This run uses the ASAP7 PDK with modified .lib files. The gates' delay, capacitance and power values were changed, so the results differ from those of the original ASAP7. The other PDK files (.lef, .gds, wire RC) are unchanged.

### src/rtl/pixel_out_buffer.sv
// Output buffer for the chromatic-adaptation pipeline: tags pixels with
// frame markers, queues them in a FWFT FIFO and re-presents them valid/ready.
module pixel_out_buffer #(
    parameter int ADDR_BITS  = 4,
    parameter int IMG_WIDTH  = 640,
    parameter int IMG_HEIGHT = 480,
    parameter int COORD_BITS = 12
) (
    input  logic                 clk,
    input  logic                 rst_n,
    input  logic [23:0]          in_rgb,
    input  logic                 in_valid,
    input  logic                 frame_start,
    input  logic                 clr_status,
    output logic [23:0]          out_rgb,
    output logic                 out_sof,
    output logic                 out_eol,
    output logic                 out_eof,
    output logic                 out_valid,
    input  logic                 out_ready,
    output logic [ADDR_BITS:0]   level,
    output logic                 hold_off,
    output logic                 overflow,
    output logic [15:0]          drop_count,
    output logic                 frame_done
);

    localparam int DEPTH = 1 << ADDR_BITS;
    localparam logic [ADDR_BITS:0] LVL_FULL = (ADDR_BITS+1)'(DEPTH);
    localparam logic [ADDR_BITS:0] LVL_HOLD = (ADDR_BITS+1)'(DEPTH - 2);
    localparam logic [ADDR_BITS:0] LVL_ONE  = (ADDR_BITS+1)'(1);
    localparam logic [ADDR_BITS-1:0] PTR_ONE = ADDR_BITS'(1);
    localparam logic [COORD_BITS-1:0] COL_LAST = COORD_BITS'(IMG_WIDTH - 1);
    localparam logic [COORD_BITS-1:0] ROW_LAST = COORD_BITS'(IMG_HEIGHT - 1);
    localparam logic [COORD_BITS-1:0] CRD_ONE  = COORD_BITS'(1);

    logic [26:0]           mem_q [DEPTH];
    logic [ADDR_BITS-1:0]  wr_ptr_q, wr_ptr_d;
    logic [ADDR_BITS-1:0]  rd_ptr_q, rd_ptr_d;
    logic [ADDR_BITS:0]    level_q, level_d;
    logic [COORD_BITS-1:0] col_q, col_d;
    logic [COORD_BITS-1:0] row_q, row_d;
    logic                  overflow_q, overflow_d;
    logic [15:0]           drop_q, drop_d;
    logic                  frame_done_q, frame_done_d;

    logic                  empty;
    logic                  rd_en;
    logic                  wr_en;
    logic                  drop;
    logic [26:0]           head;
    logic [26:0]           wr_entry;
    logic [COORD_BITS-1:0] col_cur;
    logic [COORD_BITS-1:0] row_cur;
    logic                  tag_sof;
    logic                  tag_eol;
    logic                  tag_eof;

    assign empty = (level_q == '0);
    assign head  = mem_q[rd_ptr_q];
    assign rd_en = !empty && out_ready;
    // A full FIFO still accepts a pixel when the head leaves in the same cycle.
    assign wr_en = in_valid && ((level_q != LVL_FULL) || rd_en);
    assign drop  = in_valid && !wr_en;

    // frame_start retargets the current pixel to (0,0) before tagging.
    assign col_cur = frame_start ? '0 : col_q;
    assign row_cur = frame_start ? '0 : row_q;

    assign tag_sof  = (col_cur == '0) && (row_cur == '0);
    assign tag_eol  = (col_cur == COL_LAST);
    assign tag_eof  = tag_eol && (row_cur == ROW_LAST);
    assign wr_entry = {tag_eof, tag_eol, tag_sof, in_rgb};

    always_comb begin
        col_d = col_cur;
        row_d = row_cur;
        if (in_valid) begin
            if (tag_eol) begin
                col_d = '0;
                row_d = (row_cur == ROW_LAST) ? '0 : row_cur + CRD_ONE;
            end else begin
                col_d = col_cur + CRD_ONE;
            end
        end
    end

    always_comb begin
        wr_ptr_d = wr_ptr_q;
        rd_ptr_d = rd_ptr_q;
        level_d  = level_q;
        if (wr_en) begin
            wr_ptr_d = wr_ptr_q + PTR_ONE;
        end
        if (rd_en) begin
            rd_ptr_d = rd_ptr_q + PTR_ONE;
        end
        unique case ({wr_en, rd_en})
            2'b10:   level_d = level_q + LVL_ONE;
            2'b01:   level_d = level_q - LVL_ONE;
            default: level_d = level_q;
        endcase
    end

    // A drop in the same cycle as a clear leaves the drop recorded.
    always_comb begin
        overflow_d = overflow_q;
        drop_d     = drop_q;
        if (clr_status) begin
            overflow_d = 1'b0;
            drop_d     = '0;
        end
        if (drop) begin
            overflow_d = 1'b1;
            if (clr_status) begin
                drop_d = 16'd1;
            end else if (drop_q != 16'hFFFF) begin
                drop_d = drop_q + 16'd1;
            end
        end
    end

    assign frame_done_d = rd_en && head[26];

    always_ff @(posedge clk) begin
        if (wr_en) begin
            mem_q[wr_ptr_q] <= wr_entry;
        end
    end

    always_ff @(posedge clk or negedge rst_n) begin
        if (!rst_n) begin
            wr_ptr_q     <= '0;
            rd_ptr_q     <= '0;
            level_q      <= '0;
            col_q        <= '0;
            row_q        <= '0;
            overflow_q   <= 1'b0;
            drop_q       <= '0;
            frame_done_q <= 1'b0;
        end else begin
            wr_ptr_q     <= wr_ptr_d;
            rd_ptr_q     <= rd_ptr_d;
            level_q      <= level_d;
            col_q        <= col_d;
            row_q        <= row_d;
            overflow_q   <= overflow_d;
            drop_q       <= drop_d;
            frame_done_q <= frame_done_d;
        end
    end

    assign out_valid  = !empty;
    assign out_rgb    = empty ? 24'd0 : head[23:0];
    assign out_sof    = !empty && head[24];
    assign out_eol    = !empty && head[25];
    assign out_eof    = !empty && head[26];
    assign level      = level_q;
    assign hold_off   = (level_q >= LVL_HOLD);
    assign overflow   = overflow_q;
    assign drop_count = drop_q;
    assign frame_done = frame_done_q;

endmodule

### config.mk
export PLATFORM = asap7
export DESIGN_NAME = pixel_out_buffer
export DESIGN_NICKNAME = d
export VERILOG_FILES = /design/src/rtl/pixel_out_buffer.sv
export SDC_FILE = /design/constraint.sdc
export NUM_CORES = 1
export LEC_CHECK = 0
export BC_NLDM_LIB_FILES = /design/modified/asap7sc7p5t_AO_RVT_FF_nldm_211120.lib /design/modified/asap7sc7p5t_INVBUF_RVT_FF_nldm_220122.lib /design/modified/asap7sc7p5t_OA_RVT_FF_nldm_211120.lib /design/modified/asap7sc7p5t_SIMPLE_RVT_FF_nldm_211120.lib /design/modified/asap7sc7p5t_SEQ_RVT_FF_nldm_220123.lib
export BUFFER_PORTS_ARGS = -buffer_cell BUFx4_ASAP7_75t_R
export CORE_MARGIN = 0.75
export CORE_UTILIZATION = 51
export CORNER = BC
export CTS_CLUSTER_DIAMETER = 20
export DETAILED_ROUTE_END_ITERATION = 10
export PLACE_DENSITY = 0.72
export SETUP_SLACK_MARGIN = 15.0
export SLEW_MARGIN = 20
export SYNTH_ARGS = -nofsm -noshare
export SYNTH_HDL_FRONTEND = slang
export SYNTH_SLANG_ARGS = --single-unit
### constraint.sdc
# times in ps, capacitances in fF
create_clock -name clk -period 160 [get_ports clk]
set_clock_uncertainty 5 [all_clocks]
set_input_delay 16 -clock clk [delete_from_list [all_inputs] [get_ports clk]]
set_output_delay 16 -clock clk [all_outputs]
set_load 5 [all_outputs]
### asap7_excerpts/config.mk
# Some lines of asap7/config.mk
# A value set with ?= is a default, which the design's own settings replace.
export DONT_USE_CELLS          = *x1p*_ASAP7* *xp*_ASAP7*
export DONT_USE_CELLS          += SDF* ICG*
export IO_PLACER_H             ?= M4
export IO_PLACER_V             ?= M5
export MIN_ROUTING_LAYER       ?= M2
export MIN_CLK_ROUTING_LAYER   ?= M4
export MAX_ROUTING_LAYER       ?= M7
### asap7_excerpts/tech.lef
# Some lines of asap7/lef/asap7_tech_1x_201209.lef
LAYER M1
  TYPE ROUTING ;
  DIRECTION VERTICAL ;
  PITCH 0.036 ;
  WIDTH 0.018 ;
END M1
LAYER M2
  TYPE ROUTING ;
  DIRECTION HORIZONTAL ;
  WIDTH 0.018 ;
  PITCH 0.045 0.036 ;
END M2
LAYER M3
  TYPE ROUTING ;
  DIRECTION VERTICAL ;
  PITCH 0.036 ;
  WIDTH 0.018 ;
END M3
LAYER M4
  TYPE ROUTING ;
  DIRECTION HORIZONTAL ;
  PITCH 0.048 ;
  WIDTH 0.024 ;
END M4
LAYER M5
  TYPE ROUTING ;
  DIRECTION VERTICAL ;
  PITCH 0.048 ;
  WIDTH 0.024 ;
END M5
LAYER M6
  TYPE ROUTING ;
  DIRECTION HORIZONTAL ;
  PITCH 0.064 ;
  WIDTH 0.032 ;
END M6
LAYER M7
  TYPE ROUTING ;
  DIRECTION VERTICAL ;
  PITCH 0.064 ;
  WIDTH 0.032 ;
  TYPE ROUTING ;
  DIRECTION VERTICAL ;
END M7
# Some lines of asap7/lef/asap7sc7p5t_28_R_1x_220121a.lef
SITE asap7sc7p5t
  CLASS CORE ;
  SIZE 0.054 BY 0.270 ;
END asap7sc7p5t
### asap7_excerpts/setRC.tcl
# Some lines of asap7/setRC.tcl
# Resistance in kohm and capacitance in fF, per um of wire. Final timing uses extracted values instead.
set_layer_rc -layer M2 -resistance 4.62311E-02 -capacitance 1.84542E-01
set_layer_rc -layer M3 -resistance 3.63251E-02 -capacitance 1.53955E-01
set_layer_rc -layer M4 -resistance 2.03083E-02 -capacitance 1.89434E-01
set_layer_rc -layer M5 -resistance 1.93005E-02 -capacitance 1.71593E-01
set_layer_rc -layer M6 -resistance 1.18619E-02 -capacitance 1.76146E-01
set_layer_rc -layer M7 -resistance 1.25311E-02 -capacitance 1.47030E-01
set_wire_rc -signal -resistance 3.23151E-02 -capacitance 1.73323E-01
set_wire_rc -clock -resistance 5.13971E-02 -capacitance 1.44549E-01
### asap7_excerpts/modified/cells.lib
/* Modified .lib (not the original ASAP7 values) */
/* Excerpt of the modified library that the flow read. Cells: for some kinds of gate, the type with
   the most instances after synthesis (run 1). Some cells of the worst setup path after synthesis
   (run 1) are included. Delay tables are given for some arcs of that path, cut to the rows and
   columns near its slews and loads. Where several tables fit an arc's edges, the slowest sets its
   delay; tables that set no delay on this path are left out. Further tables are examples, with
   their first few index points only. All files have the units and conditions of the first.
   Everything else is left out. */
/* /design/modified/asap7sc7p5t_AO_RVT_FF_nldm_211120.lib (modified) */
library (asap7sc7p5t_AO_RVT_FF_nldm_211120) {
  delay_model : table_lookup;
  capacitive_load_unit (1,ff);
  leakage_power_unit : "1pW";
  time_unit : "1ps";
  voltage_unit : "1V";
  nom_voltage : 0.77;
  lu_table_template (delay_template_7x7_x1) {
    variable_1 : input_net_transition;
    variable_2 : total_output_net_capacitance;
  }
  cell (AO21x1_ASAP7_75t_R) {
    area : 0.08748;
    leakage_power () {
      value : 31.9859;
    }
    pin (Y) {
      direction : output;
      function : "(A1 * A2) + (B)";
      timing () {
        related_pin : "A1";
        timing_sense : positive_unate;
        timing_type : combinational;
        cell_rise (delay_template_7x7_x1) {
          index_1 ("5, 10");
          index_2 ("0.72, 1.44");
          values ( \
            "7.87552, 9.32838", \
            "8.43629, 9.89152" \
          );
        }
      }
    }
    pin (A1) {
      direction : input;
      capacitance : 0.651008;
    }
    pin (A2) {
      direction : input;
      capacitance : 0.665882;
    }
    pin (B) {
      direction : input;
      capacitance : 0.666186;
    }
  }
}
/* /design/modified/asap7sc7p5t_INVBUF_RVT_FF_nldm_220122.lib (modified) */
library (asap7sc7p5t_INVBUF_RVT_FF_nldm_211120) {
  lu_table_template (delay_template_7x7_x1) {
    variable_1 : input_net_transition;
    variable_2 : total_output_net_capacitance;
  }
  cell (BUFx2_ASAP7_75t_R) {
    area : 0.0729;
    leakage_power () {
      value : 36.531;
    }
    pin (Y) {
      direction : output;
      function : "A";
      timing () {
        related_pin : "A";
        timing_sense : positive_unate;
        timing_type : combinational;
        cell_rise (delay_template_7x7_x1) {
          index_1 ("5, 10");
          index_2 ("1.44, 2.88");
          values ( \
            "11.5497, 13.6312", \
            "12.9375, 15.0137" \
          );
        }
      }
    }
    pin (A) {
      direction : input;
      capacitance : 0.744384;
    }
  }
  cell (INVx1_ASAP7_75t_R) {
    area : 0.04374;
    leakage_power () {
      value : 12.7203;
    }
    pin (Y) {
      direction : output;
      function : "!A";
      timing () {
        related_pin : "A";
        timing_sense : negative_unate;
        timing_type : combinational;
        cell_fall (delay_template_7x7_x1) {
          index_1 ("10, 20, 40");
          index_2 ("0.72, 1.44, 2.88, 5.76, 11.52");
          values ( \
            "4.01909, 5.39696, 7.7314, 12.2227, 21.2539", \
            "5.06015, 6.90894, 9.76405, 14.4495, 23.4161", \
            "6.35869, 8.85136, 12.7121, 18.5299, 27.8167" \
          );
        }
      }
    }
    pin (A) {
      direction : input;
      capacitance : 0.74525;
    }
  }
}
/* /design/modified/asap7sc7p5t_OA_RVT_FF_nldm_211120.lib (modified) */
library (asap7sc7p5t_OA_RVT_FF_nldm_211120) {
  lu_table_template (delay_template_7x7_x1) {
    variable_1 : input_net_transition;
    variable_2 : total_output_net_capacitance;
  }
  power_lut_template (power_template_7x7_x1) {
    variable_1 : input_transition_time;
    variable_2 : total_output_net_capacitance;
  }
  cell (OA21x2_ASAP7_75t_R) {
    area : 0.10206;
    leakage_power () {
      value : 87.6108;
    }
    pin (Y) {
      direction : output;
      function : "(A1 * B) + (A2 * B)";
      timing () {
        related_pin : "A1";
        timing_sense : positive_unate;
        timing_type : combinational;
        cell_rise (delay_template_7x7_x1) {
          index_1 ("20, 40, 80");
          index_2 ("1.44, 2.88");
          values ( \
            "20.4832, 23.0613", \
            "24.7095, 27.3521", \
            "30.319, 32.9974" \
          );
        }
      }
      internal_power () {
        related_pin : "B";
        when : "(!A1 * A2)";
        rise_power (power_template_7x7_x1) {
          index_1 ("5, 10");
          index_2 ("1.44, 2.88, 5.76");
          values ( \
            "0.119394, 0.124919, 0.131076", \
            "0.11615, 0.121308, 0.127793" \
          );
        }
      }
    }
    pin (A1) {
      direction : input;
      capacitance : 0.766763;
    }
    pin (A2) {
      direction : input;
      capacitance : 0.804128;
    }
    pin (B) {
      direction : input;
      capacitance : 0.789038;
    }
  }
}
/* /design/modified/asap7sc7p5t_SIMPLE_RVT_FF_nldm_211120.lib (modified) */
library (asap7sc7p5t_SIMPLE_RVT_FF_nldm_250407) {
  lu_table_template (delay_template_7x7) {
    variable_1 : input_net_transition;
    variable_2 : total_output_net_capacitance;
  }
  power_lut_template (power_template_7x7) {
    variable_1 : input_transition_time;
    variable_2 : total_output_net_capacitance;
  }
  cell (AND2x2_ASAP7_75t_R) {
    area : 0.08748;
    cell_leakage_power : 42.9531;
    leakage_power () {
      value : 42.9531;
    }
    pin (Y) {
      direction : output;
      function : "(A * B)";
    }
    pin (A) {
      direction : input;
      capacitance : 0.667322;
    }
    pin (B) {
      direction : input;
      capacitance : 0.680873;
    }
  }
  cell (AND5x1_ASAP7_75t_R) {
    area : 0.11664;
    pin (Y) {
      direction : output;
      function : "(A * B * C * D * E)";
      timing () {
        related_pin : "B";
        timing_sense : positive_unate;
        timing_type : combinational;
        cell_rise (delay_template_7x7) {
          index_1 ("10, 20, 40, 80");
          index_2 ("5.76, 11.52");
          values ( \
            "31.9391, 44.1983", \
            "33.4734, 45.7429", \
            "36.291, 48.6121", \
            "40.1607, 52.6946" \
          );
        }
      }
    }
    pin (A) {
      direction : input;
      capacitance : 0.667622;
    }
    pin (B) {
      direction : input;
      capacitance : 0.614826;
    }
    pin (C) {
      direction : input;
      capacitance : 0.613159;
    }
    pin (D) {
      direction : input;
      capacitance : 0.612779;
    }
    pin (E) {
      direction : input;
      capacitance : 0.661278;
    }
  }
  cell (FAx1_ASAP7_75t_R) {
    area : 0.20412;
    cell_leakage_power : 59.6263;
    leakage_power () {
      value : 59.6263;
    }
    pin (CON) {
      direction : output;
      function : "(!A * !B) + (!A * !CI) + (!B * !CI)";
      timing () {
        related_pin : "CI";
        timing_sense : negative_unate;
        timing_type : combinational;
        when : "(!A * B)";
        cell_rise (delay_template_7x7) {
          index_1 ("10, 20, 40, 80");
          index_2 ("0.72, 1.44, 2.88");
          values ( \
            "8.79112, 11.0964, 15.5955", \
            "10.6093, 12.9043, 17.4081", \
            "13.5922, 16.3829, 21.1545", \
            "17.611, 21.2709, 27.4466" \
          );
        }
      }
    }
    pin (SN) {
      direction : output;
      function : "(A * B * !CI) + (A * !B * CI) + (!A * B * CI) + (!A * !B * !CI)";
    }
    pin (A) {
      direction : input;
      capacitance : 2.30891;
    }
    pin (B) {
      direction : input;
      capacitance : 2.53344;
    }
    pin (CI) {
      direction : input;
      capacitance : 1.86596;
    }
  }
  cell (NAND2x1_ASAP7_75t_R) {
    area : 0.08748;
    cell_leakage_power : 61.3392;
    leakage_power () {
      value : 61.3392;
    }
    pin (Y) {
      direction : output;
      function : "(!A) + (!B)";
      timing () {
        related_pin : "A";
        timing_sense : negative_unate;
        timing_type : combinational;
        cell_rise (delay_template_7x7) {
          index_1 ("5, 10");
          index_2 ("0.72, 1.44");
          values ( \
            "4.26522, 5.36646", \
            "5.16669, 6.27451" \
          );
        }
      }
      internal_power () {
        related_pin : "B";
        rise_power (power_template_7x7) {
          index_1 ("5, 10");
          index_2 ("0.72, 1.44, 2.88");
          values ( \
            "0.176115, 0.19255, 0.207588", \
            "0.160627, 0.174886, 0.191472" \
          );
        }
      }
    }
    pin (A) {
      direction : input;
      capacitance : 1.39188;
    }
    pin (B) {
      direction : input;
      capacitance : 1.39391;
    }
  }
  cell (NOR2x1_ASAP7_75t_R) {
    area : 0.08748;
    cell_leakage_power : 19.7253;
    leakage_power () {
      value : 19.7253;
    }
    pin (Y) {
      direction : output;
      function : "(!A * !B)";
      timing () {
        related_pin : "A";
        timing_sense : negative_unate;
        timing_type : combinational;
        cell_rise (delay_template_7x7) {
          index_1 ("5, 10");
          index_2 ("0.72, 1.44");
          values ( \
            "3.77544, 4.82658", \
            "4.45359, 5.53828" \
          );
        }
      }
    }
    pin (A) {
      direction : input;
      capacitance : 1.08944;
    }
    pin (B) {
      direction : input;
      capacitance : 1.10419;
    }
  }
  cell (OR3x1_ASAP7_75t_R) {
    area : 0.08748;
    cell_leakage_power : 37.1314;
    leakage_power () {
      value : 37.1314;
    }
    pin (Y) {
      direction : output;
      function : "(A) + (B) + (C)";
      timing () {
        related_pin : "C";
        timing_sense : positive_unate;
        timing_type : combinational;
        cell_rise (delay_template_7x7) {
          index_1 ("10, 20, 40, 80");
          index_2 ("2.88, 5.76");
          values ( \
            "10.7061, 15.1443", \
            "12.0862, 16.5368", \
            "13.8497, 18.33", \
            "16.1132, 20.5623" \
          );
        }
      }
    }
    pin (A) {
      direction : input;
      capacitance : 0.790971;
    }
    pin (B) {
      direction : input;
      capacitance : 0.741956;
    }
    pin (C) {
      direction : input;
      capacitance : 0.781984;
    }
  }
  cell (TIEHIx1_ASAP7_75t_R) {
    area : 0.04374;
    cell_leakage_power : 0.467017;
    leakage_power () {
      value : 0.467017;
    }
    pin (H) {
      direction : output;
      function : "1";
    }
  }
  cell (XNOR2x2_ASAP7_75t_R) {
    area : 0.16038;
    cell_leakage_power : 64.8333;
    leakage_power () {
      value : 64.8333;
    }
    pin (Y) {
      direction : output;
      function : "(A * B) + (!A * !B)";
      timing () {
        related_pin : "B";
        timing_sense : non_unate;
        timing_type : combinational;
        cell_rise (delay_template_7x7) {
          index_1 ("5, 10");
          index_2 ("1.44, 2.88");
          values ( \
            "17.4411, 19.396", \
            "18.7033, 20.6521" \
          );
        }
      }
    }
    pin (A) {
      direction : input;
      capacitance : 0.963194;
    }
    pin (B) {
      direction : input;
      capacitance : 0.902763;
    }
  }
}
/* /design/modified/asap7sc7p5t_SEQ_RVT_FF_nldm_220123.lib (modified) */
library (asap7sc7p5t_SEQ_RVT_FF_nldm_220123) {
  lu_table_template (delay_template_7x7) {
    variable_1 : input_net_transition;
    variable_2 : total_output_net_capacitance;
  }
  power_lut_template (passive_power_template_7x1) {
    variable_1 : input_transition_time;
  }
  cell (DFFASRHQNx1_ASAP7_75t_R) {
    area : 0.37908;
    pin (QN) {
      direction : output;
      function : "IQN";
      timing () {
        related_pin : "CLK";
        timing_sense : non_unate;
        timing_type : rising_edge;
        cell_rise (delay_template_7x7) {
          index_1 ("5, 10, 20");
          index_2 ("2.88, 5.76");
          values ( \
            "27.3202, 33.0302", \
            "28.2217, 33.9305", \
            "29.8192, 35.5299" \
          );
        }
      }
    }
    pin (CLK) {
      direction : input;
      capacitance : 0.593719;
    }
    pin (D) {
      direction : input;
      capacitance : 0.735646;
    }
    pin (RESETN) {
      direction : input;
      capacitance : 0.947433;
    }
    pin (SETN) {
      direction : input;
      capacitance : 1.37406;
    }
    ff (IQN,IQNN) {
      clear : "!SETN";
      clocked_on : "CLK";
      next_state : "!D";
      preset : "!RESETN";
    }
  }
  cell (DFFHQNx1_ASAP7_75t_R) {
    area : 0.2916;
    leakage_power () {
      value : 125.079;
    }
    pin (QN) {
      direction : output;
      function : "IQN";
    }
    pin (CLK) {
      direction : input;
      capacitance : 0.615972;
      internal_power () {
        when : "(!D * !QN)";
        fall_power (passive_power_template_7x1) {
          index_1 ("5, 10, 20");
          values ( \
            "0.394167, 0.390985, 0.388153" \
          );
        }
      }
    }
    pin (D) {
      direction : input;
      capacitance : 0.733193;
    }
    ff (IQN,IQNN) {
      clocked_on : "CLK";
      next_state : "!D";
    }
  }
}
The following results are with the modified .lib, not the original.
After elaboration in Yosys (flattened, before gate mapping)
Memory sizes are Yosys's and may differ from the RTL's.
Cells that the tools add are included.
{"block": "classes", "addsub": 7, "order_cmp": 1, "eq_ne": 6, "muxes": 17, "n_reduce_logical": 17}
{"operator": "$mux W12", "n": 7}
{"operator": "$mux W16", "n": 4}
{"operator": "$add A12 B1 Y12 const B", "n": 2}
{"operator": "$logic_not A12 Y1", "n": 2}
{"operator": "$mux W24", "n": 1}
{"operator": "$add A16 B1 Y16 const B", "n": 1}
{"operator": "$ne A16 B16 Y1 const B", "n": 1}
{"operator": "$eq A12 B10 Y1 const B", "n": 1}
{"operator": "$eq A12 B9 Y1 const B", "n": 1}
{"operator": "$pmux W5 S2", "n": 1}
{"operator": "$logic_and A1 B1 Y1", "n": 9}
{"operator": "$add A4 B1 Y4 const B", "n": 2}
{"operator": "$add A5 B1 Y5 const B", "n": 1}
{"operator": "$ge A5 B4 Y1 const B", "n": 1}
{"operator": "$logic_not A5 Y1", "n": 1}
{"operator": "$ne A5 B5 Y1 const B", "n": 1}
{"operator": "$sub A5 B1 Y5 const B", "n": 1}
{"operator": "$mux W1", "n": 4}
{"operator": "$reduce_bool A2 Y1", "n": 2}
{"operator": "$eq A2 B1 Y1 const B", "n": 1}
{"operator": "$eq A2 B2 Y1 const B", "n": 1}
{"operator": "$logic_not A1 Y1", "n": 2}
{"operator": "$logic_or A1 B1 Y1", "n": 1}
{"block": "totals", "register_bits": 55, "mem_bits_rw": 432, "inputBits": 30, "out_inout_bits": 52, "word_cells": 57, "memories": 1}
{"name": "mem_q", "words": 16, "word_bits": 27, "rd": 1, "rd_clocked_by_memory_dff": 0, "write_ports": 1, "line_no": "37", "text": "logic [26:0] mem_q [DEPTH];"}

Logic depth before layout (Yosys ltp)
Gate-level depths: netlist (run 1).
{"block": "depth", "depth_word": 8, "ltp_mapped": 10}

Worst setup path before layout (run 1)
Ideal clock, no wire load.
{"block": "synth_path", "path_kind": "register to register", "startpoint": "register level_q[2] (netlist: level[2])", "endpoint": "register level_q[3] (netlist: level[3])", "setup_time_ps": 8.6, "t_arrival_ps": 164.9, "t_required_ps": 146.4, "slack_ps": -18.5, "stages_incl_launch_ff": 9, "synth_period_minus_slack_ps": 178.5, "path_cell_list": "DFFASRHQNx1 -> AND5x1 -> OR3x1 -> INVx1 -> FAx1 -> INVx1 -> FAx1 -> OA21x2 -> XNOR2x2"}
{"block": "synth_via", "elab_chain_cells": 7, "elab_cells_between_ends": 12, "cone_classes": "2 x add/sub; 3 x eq/ne; 1 x mux; 6 x reduce/logical"}
{"element": "start, declared", "line_no": "40", "text": "logic [ADDR_BITS:0] level_q, level_d;"}
{"element": "start signal, assigned", "line_no": "144", "text": "level_q <= level_d;"}
{"element": "$logic_not A5 Y1", "line_no": "59", "text": "assign empty = (level_q == '0);"}
{"element": "$logic_not A1 Y1", "line_no": "61", "text": "assign rd_en = !empty && out_ready;"}
{"element": "$logic_and A1 B1 Y1", "line_no": "61"}
{"element": "$logic_or A1 B1 Y1", "line_no": "63", "text": "assign wr_en = in_valid && ((level_q != LVL_FULL) || rd_en);"}
{"element": "$logic_and A1 B1 Y1", "line_no": "63"}
{"element": "$eq A2 B1 Y1 / $eq A2 B2 Y1 (equally long branches)", "line_no": "98", "text": "unique case ({wr_en, rd_en})"}
{"element": "$pmux W5 S2 / $reduce_bool A2 Y1 (equally long branches)"}
Parallel ways exist; a longest one is shown, timed or not.
A chain may end at the register's enable or synchronous reset.

Final worst setup path (run 1)
{"block": "layout_path", "startpoint": "register rd_ptr_q[1]", "endpoint": "output out_rgb[8]"}
{"block": "layout_via", "elab_chain_cells": 2}
{"element": "start, declared", "line_no": "39", "text": "logic [ADDR_BITS-1:0] rd_ptr_q, rd_ptr_d;"}
{"element": "start signal, assigned", "line_no": "143", "text": "rd_ptr_q <= rd_ptr_d;"}
{"element": "$mem_v2 Z16 W27"}
{"element": "$mux W24", "line_no": "154", "text": "assign out_rgb = empty ? 24'd0 : head[23:0];"}
{"element": "end, declared", "line_no": "15", "text": "output logic [23:0] out_rgb,"}
Every way passes these cells.

Use of the excerpt's cells after synthesis (run 1)
{"cell": "DFFHQNx1", "n": 432, "area_um2": 125.971}
{"cell": "NAND2x1", "n": 383, "area_um2": 33.505}
{"cell": "AO21x1", "n": 294, "area_um2": 25.719}
{"cell": "OA21x2", "n": 292, "area_um2": 29.802}
{"cell": "NOR2x1", "n": 225, "area_um2": 19.683}
{"cell": "INVx1", "n": 182, "area_um2": 7.961}
{"cell": "BUFx2", "n": 161, "area_um2": 11.737}
{"cell": "AND2x2", "n": 94, "area_um2": 8.223}
{"cell": "OR3x1", "n": 80, "area_um2": 6.998}
{"cell": "DFFASRHQNx1", "n": 55, "area_um2": 20.849}
{"cell": "XNOR2x2", "n": 24, "area_um2": 3.849}
{"cell": "AND5x1", "n": 7, "area_um2": 0.816}
{"cell": "FAx1", "n": 2, "area_um2": 0.408}
{"cell": "TIEHIx1", "n": 1, "area_um2": 0.044}
{"cell": "other types (22)", "n": 387, "area_um2": 43.550}
{"cell": "all cells", "n": 2619, "area_um2": 339.116}

Slew, load and delay along the worst setup path after synthesis (run 1)
Ideal clock, no wire load.
{"block": "synth_path_start", "path_kind": "register to register", "launch_clk_at_ps": 0.0}
{"cell": "DFFASRHQNx1", "arc": "CLK->QN", "edges": "rise->rise", "input_slew_ps": 0.0, "fanout": 7, "output_load_fF": 5.26, "arc_delay_ps": 31.1, "t_out_ps": 31.1}
{"cell": "AND5x1", "arc": "B->Y", "edges": "rise->rise", "input_slew_ps": 24.2, "fanout": 4, "output_load_fF": 3.38, "arc_delay_ps": 29.0, "t_out_ps": 60.1}
{"cell": "OR3x1", "arc": "C->Y", "edges": "rise->rise", "input_slew_ps": 21.2, "fanout": 5, "output_load_fF": 5.05, "arc_delay_ps": 15.5, "t_out_ps": 75.7}
{"cell": "INVx1", "arc": "A->Y", "edges": "rise->fall", "input_slew_ps": 18.6, "fanout": 3, "output_load_fF": 5.79, "arc_delay_ps": 14.2, "t_out_ps": 89.8}
{"cell": "FAx1", "arc": "CI->CON", "edges": "fall->rise", "input_slew_ps": 21.1, "fanout": 3, "output_load_fF": 2.27, "arc_delay_ps": 15.7, "t_out_ps": 105.5}
{"cell": "INVx1", "arc": "A->Y", "edges": "rise->fall", "input_slew_ps": 25.3, "fanout": 1, "output_load_fF": 1.87, "arc_delay_ps": 8.4, "t_out_ps": 113.9}
{"cell": "FAx1", "arc": "CI->CON", "edges": "fall->rise", "input_slew_ps": 10.2, "fanout": 2, "output_load_fF": 2.15, "arc_delay_ps": 13.4, "t_out_ps": 127.3}
{"cell": "OA21x2", "arc": "A1->Y", "edges": "rise->rise", "input_slew_ps": 24.5, "fanout": 1, "output_load_fF": 0.90, "arc_delay_ps": 20.5, "t_out_ps": 147.7}
{"cell": "XNOR2x2", "arc": "B->Y", "edges": "rise->rise", "input_slew_ps": 7.6, "fanout": 1, "output_load_fF": 0.74, "arc_delay_ps": 17.2, "t_out_ps": 164.9}
{"block": "synth_path_end", "t_arrival_ps": 164.9, "t_required_ps": 146.4, "slack_ps": -18.5}

The following results are with the modified .lib, not the original.
==> results.md, run 1 <==
Timing:
- Setup violations remaining at the end of the flow were counted as slightly below 500.
- The shortest period the worst path allows is 279 ps.
- The slew at the pin with the worst max-slew slack is 120 ps.
- The tightest hold path in the finished design has a slack of 2.48 ps.
- The number of hold violations in the final report is 0.
- Setup repair after global routing could not meet its margin everywhere.
- The worst pin sits at a relative slew slack of 0.625.
- The max-slew violation total from the final report was 0.
- Dividing the final minimum period by the clock period gives 1.75.
- The final worst slack is -119 ps.
- The maximum clock frequency is 3580 MHz.

Worst setup path:
- In this design, the stage delay of the slowest critical-path cell is 38 ps.
- The worst endpoint data arrival time is 258 ps.
- The worst setup path is captured at an output port.
- The number of buffers and inverters on the critical path is 3.
- Of all nets on the critical path, the largest fanout is 15.
- Traced cell by cell, the critical path runs through INVx5 -> BUFx6f -> OA211x2 -> OR3x1 -> OA21x2 -> AO32x2 -> BUFx4.
- The required time reported for the critical path endpoint is 139 ps.
- The type of element launching the critical path is a flop.
- The cell with the biggest individual delay on the critical path is DFFASRHQNx1_ASAP7_75t_R.
- The start-to-end type of the worst setup path is flop to output port.
- Broken down by cell family, the worst path's largest delay share belongs to compound AO/OA/AOI/OAI gates.

Power:
- The power consumption is 0.0211 W.
- The leakage power summed over all cells is around 170 nW.
- The power density normalized to cell area is between 50000 and 60000 nW/um^2.
- The maximum resistive drop on vdd is around 20 mV.

CTS:
- The clock-pin slew on the worst setup and hold paths is 21 ps.
- The later-pin clock latency in the skew report is 73 ps.
- The maximum number of buffers from clock root to sink is 3.
- CTS built an H-tree with a depth of 1.
- TritonCTS built the clock tree.
- The CTS buffer count is 22.
- The number of clock sinks seen by CTS is 487.
- The cell sitting at the root of the clock tree is a BUFx8_ASAP7_75t_R.

Drt:
- The detailed router finished its first iteration with about 520 violations.
- After detailed routing, the M4 layer carries 986 microns of wire.
- For this block, wires on M2 add up to 3040 microns.
- The wire length on M3 is approximately 4200 microns.
- The count of unresolved DRC violations after routing is 0.
- The detailed router placed 25200 vias in this run.
- Dividing the detail-routed wire length by the instance count gives 2.60 microns.
- The detail route stage leaves a number of antenna-violating nets equal to 0.
- Dividing the detail-routed via count by the number of cells gives about 8.
- For this block, the routed nets add up to 8400 microns of wire.
- The first-pass iteration count of the detailed router is 4.

Global route:
- Across every metal layer, demand over resource in global routing totals 0.125.
- Entering global routing, the biggest net connects 38 pins.
- Summed over all layers, the global routing overflow is 0.
- The via count of the first global-routing pass is 21800.
- The first global-routing pass estimated 11900 microns of wire.

Floorplan:
- From left edge to right edge, the die measures 27.3 microns.
- The top-level I/O count is 82.
- The die area is 745 sq um.
- The placeable core area is 661 sq um.
- In this run the vertical extent of the chip is 27.3 microns.
- The initial core utilization is 0.513.
- The floorplan row count is 95.

Place:
- Buffers placed on the I/O ports in this run total 81.
- The final weighted congestion of routability-driven global placement is 0.569.
- The post-DP HPWL is 5010 microns.
- The post-placement cell area is 362 sq um.

Yosys:
- The largest family of logic cells by synthesized area is compound AO/OA/AOI/OAI gates.
- The fraction of the mapped netlist area in compound gates came to 0.246.
- The sequential fraction of the synthesis area is 0.433.
- The total number of yosys warnings is 1.
- The number of storage elements in the synthesis netlist is ~490.
- The cell count after synthesis came out at 2619.
- Of the total synthesized cell area, the portion taken by AND, OR, NAND and NOR gates is 0.230.
- The number of distinct library cells after synthesis is 36.
- The mapped cell area is 339 sq um.
- The synthesized area per cell is 0.129 sq um.
- The XOR/XNOR share of the synthesized area is 0.0132.
- Of the total synthesized cell area, the portion taken by full adders, half adders and majority gates is 0.00120.

Hold path:
- The class of the tightest hold or removal check is primary input to flop.

Cells and area:
- The number of nets in the layout is 3005.
- In the final layout, the share of cells above drive strength 1 is 0.417.
- The number of antenna diodes in the final layout is 0.
- Relative to the synthesized area, the layout overhead comes to 20.0%.
- The finished layout cell area is between 400 and 500 sq um.

Outcome:
- The flow ran to the end, but the final reports show violations.
- The final reports fail on negative setup slack.

Flow run:
- The max-capacitance violation count is 0.
## through the flow
| stage | TNS [ps] | setup slack (ps) | instances | util |
|---|---|---|---|---|
| final | -12459 | -119 | 3225 | 0.616 |
| after global placement | -1077 | -36.7 | 2974 | 0.548 |
| after global routing | -14303 | -120 | 3225 | 0.616 |
| after CTS | -6576 | -107 | 3153 | 0.591 |
| after floorplan | -723 | -12.9 | 2673 | - |
| after detailed placement | -1107 | -36.5 | 2974 | 0.548 |
## worst min-delay path, cell delays in order
cell	delay [ps]
BUFx2_ASAP7_75t_R	10
BUFx2_ASAP7_75t_R	11
BUFx4_ASAP7_75t_R	15
BUFx2_ASAP7_75t_R	22
AO21x1_ASAP7_75t_R	13
## registers in the layout, indices dropped and copies added (netlist names)
name,count
mem_q,432
drop_count,16
col_q,12
row_q,12
level,5
rd_ptr_q,4
wr_ptr_q,4
frame_done,1
overflow,1
## cells in the final DEF (no fill, tap or decap), types with 5 or more instances in the layout
| cell | count |
|---|---|
| BUFx16f_ASAP7_75t_R | 20 |
| NOR2x2_ASAP7_75t_R | 29 |
| AND2x2_ASAP7_75t_R | 94 |
| AND4x1_ASAP7_75t_R | 11 |
| OR4x1_ASAP7_75t_R | 14 |
| OAI21x1_ASAP7_75t_R | 57 |
| BUFx12f_ASAP7_75t_R | 47 |
| OA211x2_ASAP7_75t_R | 144 |
| DFFASRHQNx1_ASAP7_75t_R | 55 |
| AO21x1_ASAP7_75t_R | 293 |
| BUFx6f_ASAP7_75t_R | 152 |
| AND3x1_ASAP7_75t_R | 17 |
| BUFx8_ASAP7_75t_R | 5 |
| TIEHIx1_ASAP7_75t_R | 55 |
| DFFHQNx1_ASAP7_75t_R | 432 |
| OA21x2_ASAP7_75t_R | 292 |
| AND4x2_ASAP7_75t_R | 6 |
| BUFx2_ASAP7_75t_R | 95 |
| BUFx4f_ASAP7_75t_R | 20 |
| BUFx3_ASAP7_75t_R | 113 |
| INVx1_ASAP7_75t_R | 173 |
| NAND2x2_ASAP7_75t_R | 47 |
| OR4x2_ASAP7_75t_R | 6 |
| BUFx4_ASAP7_75t_R | 59 |
| INVx4_ASAP7_75t_R | 5 |
| XNOR2x2_ASAP7_75t_R | 24 |
| AOI21x1_ASAP7_75t_R | 6 |
| INVx3_ASAP7_75t_R | 7 |
| NAND2x1_ASAP7_75t_R | 336 |
| OR2x2_ASAP7_75t_R | 21 |
| OR3x1_ASAP7_75t_R | 76 |
| AO32x2_ASAP7_75t_R | 26 |
| NOR2x1_ASAP7_75t_R | 196 |
## worst paths after layout
| check | endpoint | start | slack (ps) | cells past startpoint |
|---|---|---|---|---|
| worst max-delay path | out_rgb[8] | rd_ptr_q[1] | -119 | 7 |
| worst min-delay path | mem_q[6][22] | in_rgb[22] | 2 | 5 |
| worst max register to register | mem_q[6][8] | level[4] | -39 | 10 |
| worst min register to register | mem_q[12][8] | mem_q[12][8] | 23 | 2 |
| max in group asynchronous | row_q[10] | rst_n | 79 | 5 |
| min in group asynchronous | level[4] | rst_n | 3 | 4 |
## metal layers
layer  global-route usage  up-vias  part of all wire
M7                      0        -                 0
M3                  0.267     1648              0.51
M5                 0.0122        0             0.015
M2                  0.307    14100              0.36
M6                      0        0                 0
M4                 0.0171      112              0.12
M1                      -     9369                 -
## area by class of cell
class | instances | area, sq um
Clock inverter | 6 | 0.481
Fill cell | 3135 | 254
Multi-Input combinational cell | 1736 | 173
Tap cell | 238 | 6.94
Inverter | 184 | 8.37
Tie cell | 55 | 2.41
Timing Repair Buffer | 487 | 60.9
Sequential cell | 487 | 147
Clock buffer | 32 | 8.44
## synthesized netlist by cell type
library cell	instances	area (sq um)
OAI22x1_ASAP7_75t_R	1	0.146
AND4x2_ASAP7_75t_R	1	0.117
NAND2x1_ASAP7_75t_R	383	33.5
AND2x2_ASAP7_75t_R	94	8.22
OA21x2_ASAP7_75t_R	292	29.8
XNOR2x2_ASAP7_75t_R	24	3.85
OR5x1_ASAP7_75t_R	5	0.583
AO21x1_ASAP7_75t_R	294	25.7
XOR2x2_ASAP7_75t_R	4	0.642
BUFx2_ASAP7_75t_R	161	11.7
INVx2_ASAP7_75t_R	1	0.0583
AOI21x1_ASAP7_75t_R	6	0.700
AND5x1_ASAP7_75t_R	7	0.816
DFFASRHQNx1_ASAP7_75t_R	55	20.8
NOR3x1_ASAP7_75t_R	4	0.642
OR4x1_ASAP7_75t_R	17	1.74
FAx1_ASAP7_75t_R	2	0.408
OR4x2_ASAP7_75t_R	1	0.117
BUFx6f_ASAP7_75t_R	6	0.875
BUFx12f_ASAP7_75t_R	5	1.31
AND4x1_ASAP7_75t_R	15	1.53
INVx1_ASAP7_75t_R	182	7.96
DFFHQNx1_ASAP7_75t_R	432	126
AOI211x1_ASAP7_75t_R	2	0.350
TIEHIx1_ASAP7_75t_R	1	0.0437
AO32x1_ASAP7_75t_R	28	3.27
OR2x2_ASAP7_75t_R	21	1.84
NAND3x1_ASAP7_75t_R	2	0.321
OAI21x1_ASAP7_75t_R	57	6.65
INVx4_ASAP7_75t_R	1	0.0875
BUFx3_ASAP7_75t_R	45	3.94
OA211x2_ASAP7_75t_R	144	16.8
AND3x1_ASAP7_75t_R	20	1.75
OR3x1_ASAP7_75t_R	80	7.00
AO21x2_ASAP7_75t_R	1	0.102
NOR2x1_ASAP7_75t_R	225	19.7
## cell families after synthesis
logic type | Yosys count
compound gates | 825
xor+xnor | 28
flops | 487
simple gates | 875
other cells | 1
fa+ha+maj | 2
buf+inv | 401
## power breakdown
group	internal, W	leakage, nW	switching [W]
Combinational	0.00497	109	0.00667
Sequential	0.00453	57.7	0.00210
Clock	0.00104	3.63	0.00183
## repair_timing
item	4_1_cts	5_1_grt
pin swaps	24	21
hold buffers	89	0
setup buffers	23	36
gates resized for setup	197	215
cloned	29	36
setup endpoints to repair	488	511
hold endpoints to repair	505	0
No activity file was read; power rests on OpenSTA's default activity.
==> inputs of run 2 (changes only) <==
--- a/config.mk
+++ b/config.mk
@@ -7,12 +7,14 @@
 export LEC_CHECK = 0
 export BC_NLDM_LIB_FILES = /design/modified/asap7sc7p5t_AO_RVT_FF_nldm_211120.lib /design/modified/asap7sc7p5t_INVBUF_RVT_FF_nldm_220122.lib /design/modified/asap7sc7p5t_OA_RVT_FF_nldm_211120.lib /design/modified/asap7sc7p5t_SIMPLE_RVT_FF_nldm_211120.lib /design/modified/asap7sc7p5t_SEQ_RVT_FF_nldm_220123.lib
 export BUFFER_PORTS_ARGS = -buffer_cell BUFx4_ASAP7_75t_R
+export CELL_PAD_IN_SITES_DETAIL_PLACEMENT = 0
+export CELL_PAD_IN_SITES_GLOBAL_PLACEMENT = 1
 export CORE_MARGIN = 0.75
-export CORE_UTILIZATION = 51
+export CORE_UTILIZATION = 45
 export CORNER = BC
 export CTS_CLUSTER_DIAMETER = 20
 export DETAILED_ROUTE_END_ITERATION = 10
-export PLACE_DENSITY = 0.72
+export PLACE_DENSITY_LB_ADDON = 0.1
 export SETUP_SLACK_MARGIN = 15.0
 export SLEW_MARGIN = 20
 export SYNTH_ARGS = -nofsm -noshare
The following results are with the modified .lib, not the original.
==> run 2 against run 1 <==
Compared with the run above: the run still ends with negative setup slack unresolved; maximum frequency is 1.9% higher; global-route usage is 0.061 points lower; register-to-register slack better by 3 ps; cell count rose by 2.4%; sequential power up 0.6%; final area is 3.7% higher; core utilization down 5.2 points; die area up 13%; critical endpoint is now out_rgb[22].
==> results.md, run 2 (synthesis gave the netlist of run 1 again) <==
Cells and area:
- The register name with the most flops is mem_q (unchanged).
- Leading cell types in the layout, fill and taps excluded: DFFHQNx1_ASAP7_75t_R (432), NAND2x1_ASAP7_75t_R (323), AO21x1_ASAP7_75t_R (292), OA21x2_ASAP7_75t_R (292), NOR2x1_ASAP7_75t_R (179) (was DFFHQNx1_ASAP7_75t_R (432), NAND2x1_ASAP7_75t_R (336), AO21x1_ASAP7_75t_R (293)).
- The share of cells above drive strength 1 was 0.442 (was 0.417).
- The commonest non-fill, non-tap cell in the layout is DFFHQNx1_ASAP7_75t_R (unchanged).
- The number of flip-flops under the largest register name came to 432 (unchanged).
- The layout overhead on the synthesized area is 24.5% (was 20.0%).
- The number of antenna cells inserted is 0 (unchanged).
- The finished layout cell area came to 422 sq um (was 407 sq um).
- The number of nets in the layout is 3065 (was 3005).
- The utilization of the core after routing came to 0.565 (was 0.616).
- The final cell count without fillers is 3303 (was 3225).

Worst setup path:
- Sequence of cells on the critical path: BUFx6f -> INVx5 -> BUFx6f -> OA211x2 -> OR3x1 -> OA21x2 -> AO32x2 -> BUFx6f (was INVx5 -> BUFx6f -> OA211x2 -> OR3x1 -> OA21x2 -> AO32x2 -> BUFx4).
- The start-to-end type of the worst setup path is flop to output port (unchanged).
- The type of element launching the critical path is a flop (unchanged).
- The launch instance of the worst register-to-register path is level[0] (was level[4]).
- The worst stage delay on the critical path is 34 ps (was 38 ps).
- The worst endpoint data arrival time is 253 ps (was 258 ps).
- The critical path capture point type is an output port (unchanged).
- The worst setup path startpoint is rd_ptr_q[1] (unchanged).
- The capture point of the worst path is out_rgb[22] (was out_rgb[8]).
- The number of cells traversed by the worst register-to-register path is 8 (was 10).
- The setup slack of the most critical reg-to-reg path is -36 ps (was -39 ps).
- The largest fanout on the critical path is 13 (was 15).
- The capturing point of the worst reg2reg path was mem_q[6][8] (unchanged).
- Among the stages of the critical path, the cell type that occurs most often is BUFx6f_ASAP7_75t_R.
- The required time reported for the critical path endpoint is 139 ps (about the same).
- The number of cells on the critical path is 8 (was 7).
- The cell family with the largest share of critical-path delay is compound AO/OA/AOI/OAI gates (unchanged).
- The number of buffers and inverters on the critical path came to 4 (was 3).
- The cell with the biggest individual delay on the critical path is DFFASRHQNx1_ASAP7_75t_R (unchanged).

Place:
- The post-DP HPWL came to 5260 microns (was 5010 microns).
- The number of placed instances with taps included is 2992 (was 2974).
- The number of port buffers is 81 (unchanged).
- The final weighted congestion of routability-driven global placement is 0.557 (was 0.569).
- The post-placement cell area is 363 sq um (was 362 sq um).
- The pre-CTS worst setup slack was -39.9 ps (was -36.5 ps).

Flow run:
- The max-capacitance violation count is 0 (unchanged).

Outcome:
- Violated checks: negative setup slack (unchanged).
- Status: complete, but fails checks (unchanged).

CTS:
- The number of H-tree branching levels came to 1 (unchanged).
- The CTS tree is built (unchanged).
- The clock root buffer master is BUFx8_ASAP7_75t_R (unchanged).
- The CTS buffer count is 24 (was 22).
- The later-pin clock latency in the skew report came to 75 ps (was 73 ps).
- The clock-pin slew on the worst setup and hold paths came to 16 ps (was 21 ps).
- The number of clock sinks seen by CTS came to 487 (unchanged).
- The maximum number of buffers from clock root to sink is 3 (unchanged).

Timing:
- The number of hold violations in the final report was 0 (unchanged).
- The slew at the pin with the worst max-slew slack came to 137 ps (was 120 ps).
- The max-slew violation total from the final report came to 0 (unchanged).
- Setup repair after global routing missed its margin: true (unchanged).
- The number of failing setup endpoints in the final timing report was 484 (was 481).
- The ratio of final minimum period to clock period came to 1.71 (was 1.75).
- The final worst slack is -114 ps (was -119 ps).
- The max-slew headroom at the worst pin is 0.572 (was 0.625).
- The maximum clock frequency is 3650 MHz (was 3580 MHz).
- The shortest period the worst path allows is 274 ps (was 279 ps).

Drt:
- The first-pass iteration count of the detailed router was 6 (was 4).
- The residual antenna-violating net count after detailed routing was 0 (unchanged).
- The vias after detailed routing is 25600 (was 25200).
- The routed wirelength normalized by instance count was 2.80 microns (was 2.60 microns).
- The count of unresolved DRC violations after routing was 0 (unchanged).
- The routed via count divided by cell count was 7.75 (was 7.82).
- The overall routed net length was 9260 microns (was 8400 microns).
- The count of routing violations after the opening detailed-route iteration was 462 (was 518).

Hold path:
- The class of the tightest hold or removal check was primary input to flop (unchanged).

Global route:
- The total global routing overflow is 0 (unchanged).
- The wire length of the first global-routing pass came to 13000 microns (was 11900 microns).
- The via count of the first global-routing pass is 22300 (was 21800).
- The largest net degree at the start of global routing is 54 (was 38).
- The global-route usage over all layers is 0.124 (was 0.125).

Power:
- The power consumption is 0.0219 W (was 0.0211 W).
- The maximum resistive drop on vdd is 34.6 mV (was 20.3 mV).
- The power density normalized to cell area was 51900 nW/um^2 (about the same).
- The leakage power summed over all cells is 179 nW (was 170 nW).

Floorplan:
- The initial core utilization came to 0.453 (was 0.513).
- The floorplan row count came to 101 (was 95).
- The die area came to 838 sq um (was 745 sq um).
- The top-level I/O count was 82 (unchanged).
- The die boundary width is 29.0 microns (was 27.3 microns).
- The placeable core area is 748 sq um (was 661 sq um).
- The die outline height came to 29.0 microns (was 27.3 microns).
-- run 2: cell types whose count changed in the layout (fill, tap and decap cells not counted), moves of 13 or more --
cell	delta
BUFx4_ASAP7_75t_R	-14
BUFx6f_ASAP7_75t_R	+18
NAND2x1_ASAP7_75t_R	-13
NOR2x2_ASAP7_75t_R	+17
NOR2x1_ASAP7_75t_R	-17
BUFx12f_ASAP7_75t_R	+36
NAND2x2_ASAP7_75t_R	+13
-- run 2: report_power, final --
part           internal [W]  leakage [nW]  switching (W)
sequential          0.00453          57.7        0.00215
clock               0.00112          3.95        0.00191
combinational       0.00528           118        0.00691
-- run 2: repair_timing --
item	CTS	global route
setup buffers	40	45
gates resized for setup	356	217
setup endpoints to repair	490	514
hold endpoints to repair	513	0
gates cloned	57	28
pin swaps	38	38
hold buffers	98	0
-- run 2: worst reg2reg max path, stage delays in order, from the launching register on --
cell and delay (ps):
DFFASRHQNx1_ASAP7_75t_R 28, BUFx3_ASAP7_75t_R 14, AND4x2_ASAP7_75t_R 26, AOI211x1_ASAP7_75t_R 26, AND3x4_ASAP7_75t_R 35, BUFx6f_ASAP7_75t_R 19
BUFx12f_ASAP7_75t_R 12, NOR2x2_ASAP7_75t_R 12, AO21x1_ASAP7_75t_R 7
-- run 2: worst min path at each step --
stage,slack [ps],start,endpoint,cells past startpoint
floorplan,1,rst_n,col_q[0],0
global placement,20,rst_n,frame_done,1
detailed placement,20,rst_n,frame_done,1
CTS,0.2,in_rgb[9],mem_q[10][9],5
global route,2,in_rgb[9],mem_q[10][9],5
finish,4,in_rgb[8],mem_q[14][8],5
-- run 2: cell type report --
type	instances	area [sq um]
flip-flops and latches	487	147
clock buffers	34	9.01
inverters	184	8.53
clock inverters	9	1.18
multi-input cells	1738	175
tie cells	55	2.41
fillers	3782	326
repair buffers	543	71.9
well taps	253	7.38
-- run 2: through the flow --
stage / setup TNS [ps] / hold slack (ps)
final: -11948 / 4.17
after global routing: -11805 / 1.55
after CTS: -7440 / 0.175
after detailed placement: -1046 / 19.5
after global placement: -994 / 19.6
after floorplan: -723 / 1.03
-- run 2: layer usage --
layer  vias to the layer above  track usage  wire length, microns
M5                           0       0.0144                   123
M6                           0            0                     0
M2                       14600        0.312                  3830
M4                         104       0.0160                   731
M3                        1389        0.259                  4580
M1                        9496            -                     -
M7                           -            0                     0
==> inputs of run 3 (changes only) <==
==> constraint.sdc (replaced) <==
# times in ps, capacitances in fF
create_clock -name clk -period 160 [get_ports clk]
set_clock_uncertainty 5 [all_clocks]
set_input_delay 16 -clock clk [delete_from_list [all_inputs] [get_ports clk]]
set_output_delay 16 -clock clk [all_outputs]
set_load 10 [all_outputs]
The following results are with the modified .lib, not the original.
==> run 3 against run 2 <==
Compared with the run above: the flow still finishes with violations (negative setup slack); final area fell by 2.8%; sequential cell count unchanged; clock power is 3% higher; first-iteration DRC count down 16%.
==> results.md, run 3 (synthesis gave the netlist of run 1 again) <==
Drt:
- The residual antenna-violating net count after detailed routing is 0 (unchanged).
- The routed wirelength normalized by instance count is 2.70 microns (was 2.80 microns).
- The count of unresolved DRC violations after routing is 0 (unchanged).
- The first-pass iteration count of the detailed router was 6 (unchanged).
- The routed via count divided by cell count is 7.64 (was 7.75).
- The vias after detailed routing is 24900 (was 25600).
- The count of routing violations after the opening detailed-route iteration is 390 (was 462).
- The overall routed net length is 8800 microns (was 9260 microns).

Worst setup path:
- The setup slack of the most critical reg-to-reg path came to -46 ps (was -36 ps).
- The type of element launching the critical path was a flop (unchanged).
- The critical path capture point type is an output port (unchanged).
- The capturing point of the worst reg2reg path is mem_q[12][16] (was mem_q[6][8]).
- The cell with the biggest individual delay on the critical path is OA211x2_ASAP7_75t_R (was DFFASRHQNx1_ASAP7_75t_R).
- The largest fanout on the critical path is 21 (was 13).
- The worst endpoint data arrival time is 256 ps (was 253 ps).
- The required time reported for the critical path endpoint came to 139 ps (about the same).
- The start-to-end type of the worst setup path is flop to output port (unchanged).
- The launch instance of the worst register-to-register path is level[1] (was level[0]).
- The worst stage delay on the critical path is 40 ps (was 34 ps).
- The number of cells traversed by the worst register-to-register path is 11 (was 8).
- Sequence of cells on the critical path: BUFx3 -> BUFx6f -> OA211x2 -> OR3x1 -> OA21x2 -> AO32x2 -> BUFx4 (was BUFx6f -> INVx5 -> BUFx6f -> OA211x2 -> OR3x1 -> OA21x2 -> AO32x2 -> BUFx6f).

Timing:
- The max-slew headroom at the worst pin is 0.756 (was 0.572).
- Setup repair after global routing missed its margin: true (unchanged).
- The final worst slack was -117 ps (was -114 ps).
- The maximum clock frequency is 3610 MHz (was 3650 MHz).
- The slew at the pin with the worst max-slew slack is 78.0 ps (was 137 ps).
- The number of failing setup endpoints in the final timing report was 483 (was 484).
- The ratio of final minimum period to clock period is 1.73 (was 1.71).
- The shortest period the worst path allows is 277 ps (was 274 ps).
- The tightest hold margin was 2.01 ps (was 4.17 ps).
- The max-slew violation total from the final report is 0 (unchanged).
- The number of hold violations in the final report is 0 (unchanged).

Global route:
- The largest net degree at the start of global routing is 37 (was 54).
- The wire length of the first global-routing pass is 12300 microns (was 13000 microns).
- The total global routing overflow is 0 (unchanged).
- The global-route usage over all layers is 0.117 (was 0.124).
- The via count of the first global-routing pass is 21600 (was 22300).

CTS:
- The CTS buffer count is 24 (unchanged).
- The CTS tree is built (unchanged).
- The maximum number of buffers from clock root to sink is 3 (unchanged).
- The number of H-tree branching levels was 1 (unchanged).
- The clock-pin slew on the worst setup and hold paths came to 22 ps (was 16 ps).
- The number of clock sinks seen by CTS is 487 (unchanged).
- The clock root buffer master was BUFx8_ASAP7_75t_R (unchanged).
- The later-pin clock latency in the skew report is 73 ps (was 75 ps).

Floorplan:
- The die outline height is 29.0 microns (unchanged).
- The initial core utilization was 0.453 (unchanged).
- The die area was 838 sq um (unchanged).
- The placeable core area is 748 sq um (unchanged).
- The floorplan row count was 101 (unchanged).
- The die boundary width is 29.0 microns (unchanged).
- The top-level I/O count was 82 (unchanged).

Cells and area:
- The number of antenna cells inserted was 0 (unchanged).
- The share of cells above drive strength 1 is 0.418 (was 0.442).
- The utilization of the core after routing is 0.549 (was 0.565).
- Leading cell types in the layout, fill and taps excluded: DFFHQNx1_ASAP7_75t_R (432), NAND2x1_ASAP7_75t_R (344), AO21x1_ASAP7_75t_R (293) (was DFFHQNx1_ASAP7_75t_R (432), NAND2x1_ASAP7_75t_R (323), AO21x1_ASAP7_75t_R (292), OA21x2_ASAP7_75t_R (292), NOR2x1_ASAP7_75t_R (179)).
- The layout overhead on the synthesized area is 21.0% (was 24.5%).
- The number of nets in the layout was 3022 (was 3065).
- The number of fill cells is 3917 (was 3782).
- The number of flip-flops under the largest register name is 432 (unchanged).
- The final cell count without fillers is 3261 (was 3303).
- The commonest non-fill, non-tap cell in the layout is DFFHQNx1_ASAP7_75t_R (unchanged).
- The register name with the most flops is mem_q (unchanged).

Place:
- The pre-CTS worst setup slack came to -43.2 ps (was -39.9 ps).
- The number of placed instances with taps included is 3002 (was 2992).
- The post-DP HPWL is 5300 microns (was 5260 microns).
- The number of port buffers is 81 (unchanged).
- The final weighted congestion of routability-driven global placement is 0.567 (was 0.557).

Hold path:
- The end point of the worst hold path is mem_q[6][6] (was mem_q[14][8]).
- The hold path depth was 5 (unchanged).
- The class of the tightest hold or removal check was primary input to flop (unchanged).
- The critical hold path startpoint is in_rgb[6] (was in_rgb[8]).

Power:
- The power density normalized to cell area was 53100 nW/um^2 (was 51900 nW/um^2).
- The leakage power summed over all cells is 172 nW (was 179 nW).
- The maximum resistive drop on vdd is 27.4 mV (was 34.6 mV).

Outcome:
- Violated checks: negative setup slack (unchanged).
- Status: complete, but fails checks (unchanged).

Flow run:
- The max-capacitance violation count is 0 (unchanged).
[run 3: repair_timing]
item / in CTS / in global routing
endpoints found under the hold margin: 494 / 0
setup buffers: 26 / 38
gates cloned: 26 / 30
resized for setup: 186 / 200
pin swaps: 20 / 25
endpoints found under the setup margin: 489 / 511
hold buffers: 96 / 0
[run 3: final cells by class]
type / count / area, sq um / share of cell area
sequential: 487 / 147 / 0.358
timing repair buffer: 505 / 62.6 / 0.152
tie: 55 / 2.41 / 0.00586
clock inverter: 15 / 2.58 / 0.00629
inverter: 184 / 8.43 / 0.0205
clock buffer: 29 / 8.54 / 0.0208
tap: 253 / 7.38 / 0.0180
multi-input combinational: 1733 / 172 / 0.418
[run 3: worst max-delay path by stage]
stage / startpoint / endpoint / cells after the start
after floorplan: rd_ptr_q[0] / out_rgb[10] / 8
after global placement: rd_ptr_q[1] / out_rgb[9] / 7
after detailed placement: rd_ptr_q[1] / out_rgb[9] / 7
after CTS: rd_ptr_q[0] / out_rgb[6] / 9
after global routing: rd_ptr_q[0] / out_eof / 8
final: rd_ptr_q[1] / out_rgb[9] / 7
[run 3: through the flow]
step                setup TNS [ps]  total power (W)  cell area, sq um
floorplan                     -882           0.0157               352
global placement             -1223           0.0175               364
detailed placement           -1298           0.0175               364
CTS                          -5585           0.0212               395
global route                -15904           0.0226               410
finish                      -14238           0.0218               410
[run 3: routing by layer]
metal  wire length [microns]  vias up  global-route usage  part of all wire
M7                         0        -                   0                 0
M6                         0        0                   0                 0
M5                       135        0              0.0126             0.015
M4                       652       89              0.0130             0.074
M3                      4390     1191               0.247              0.50
M2                      3620    14200               0.292              0.41
M1                         -     9398                   -                 -
[run 3: worst max-delay path: cells and delay by family, from the launching register on]
kind | cells | cell delay [ps]
AOI/OAI and AO/OA | 3 | 68
buffers and inverters | 3 | 53
DFF | 1 | 34
and+or+nand+nor | 1 | 12
[run 3: where the power goes]
group | internal (W) | switching (W) | leakage [nW] | total, W
Sequential | 0.00453 | 0.00206 | 57.7 | 0.00658
Clock | 0.00110 | 0.00201 | 4.07 | 0.00311
Combinational | 0.00489 | 0.00720 | 110 | 0.0121
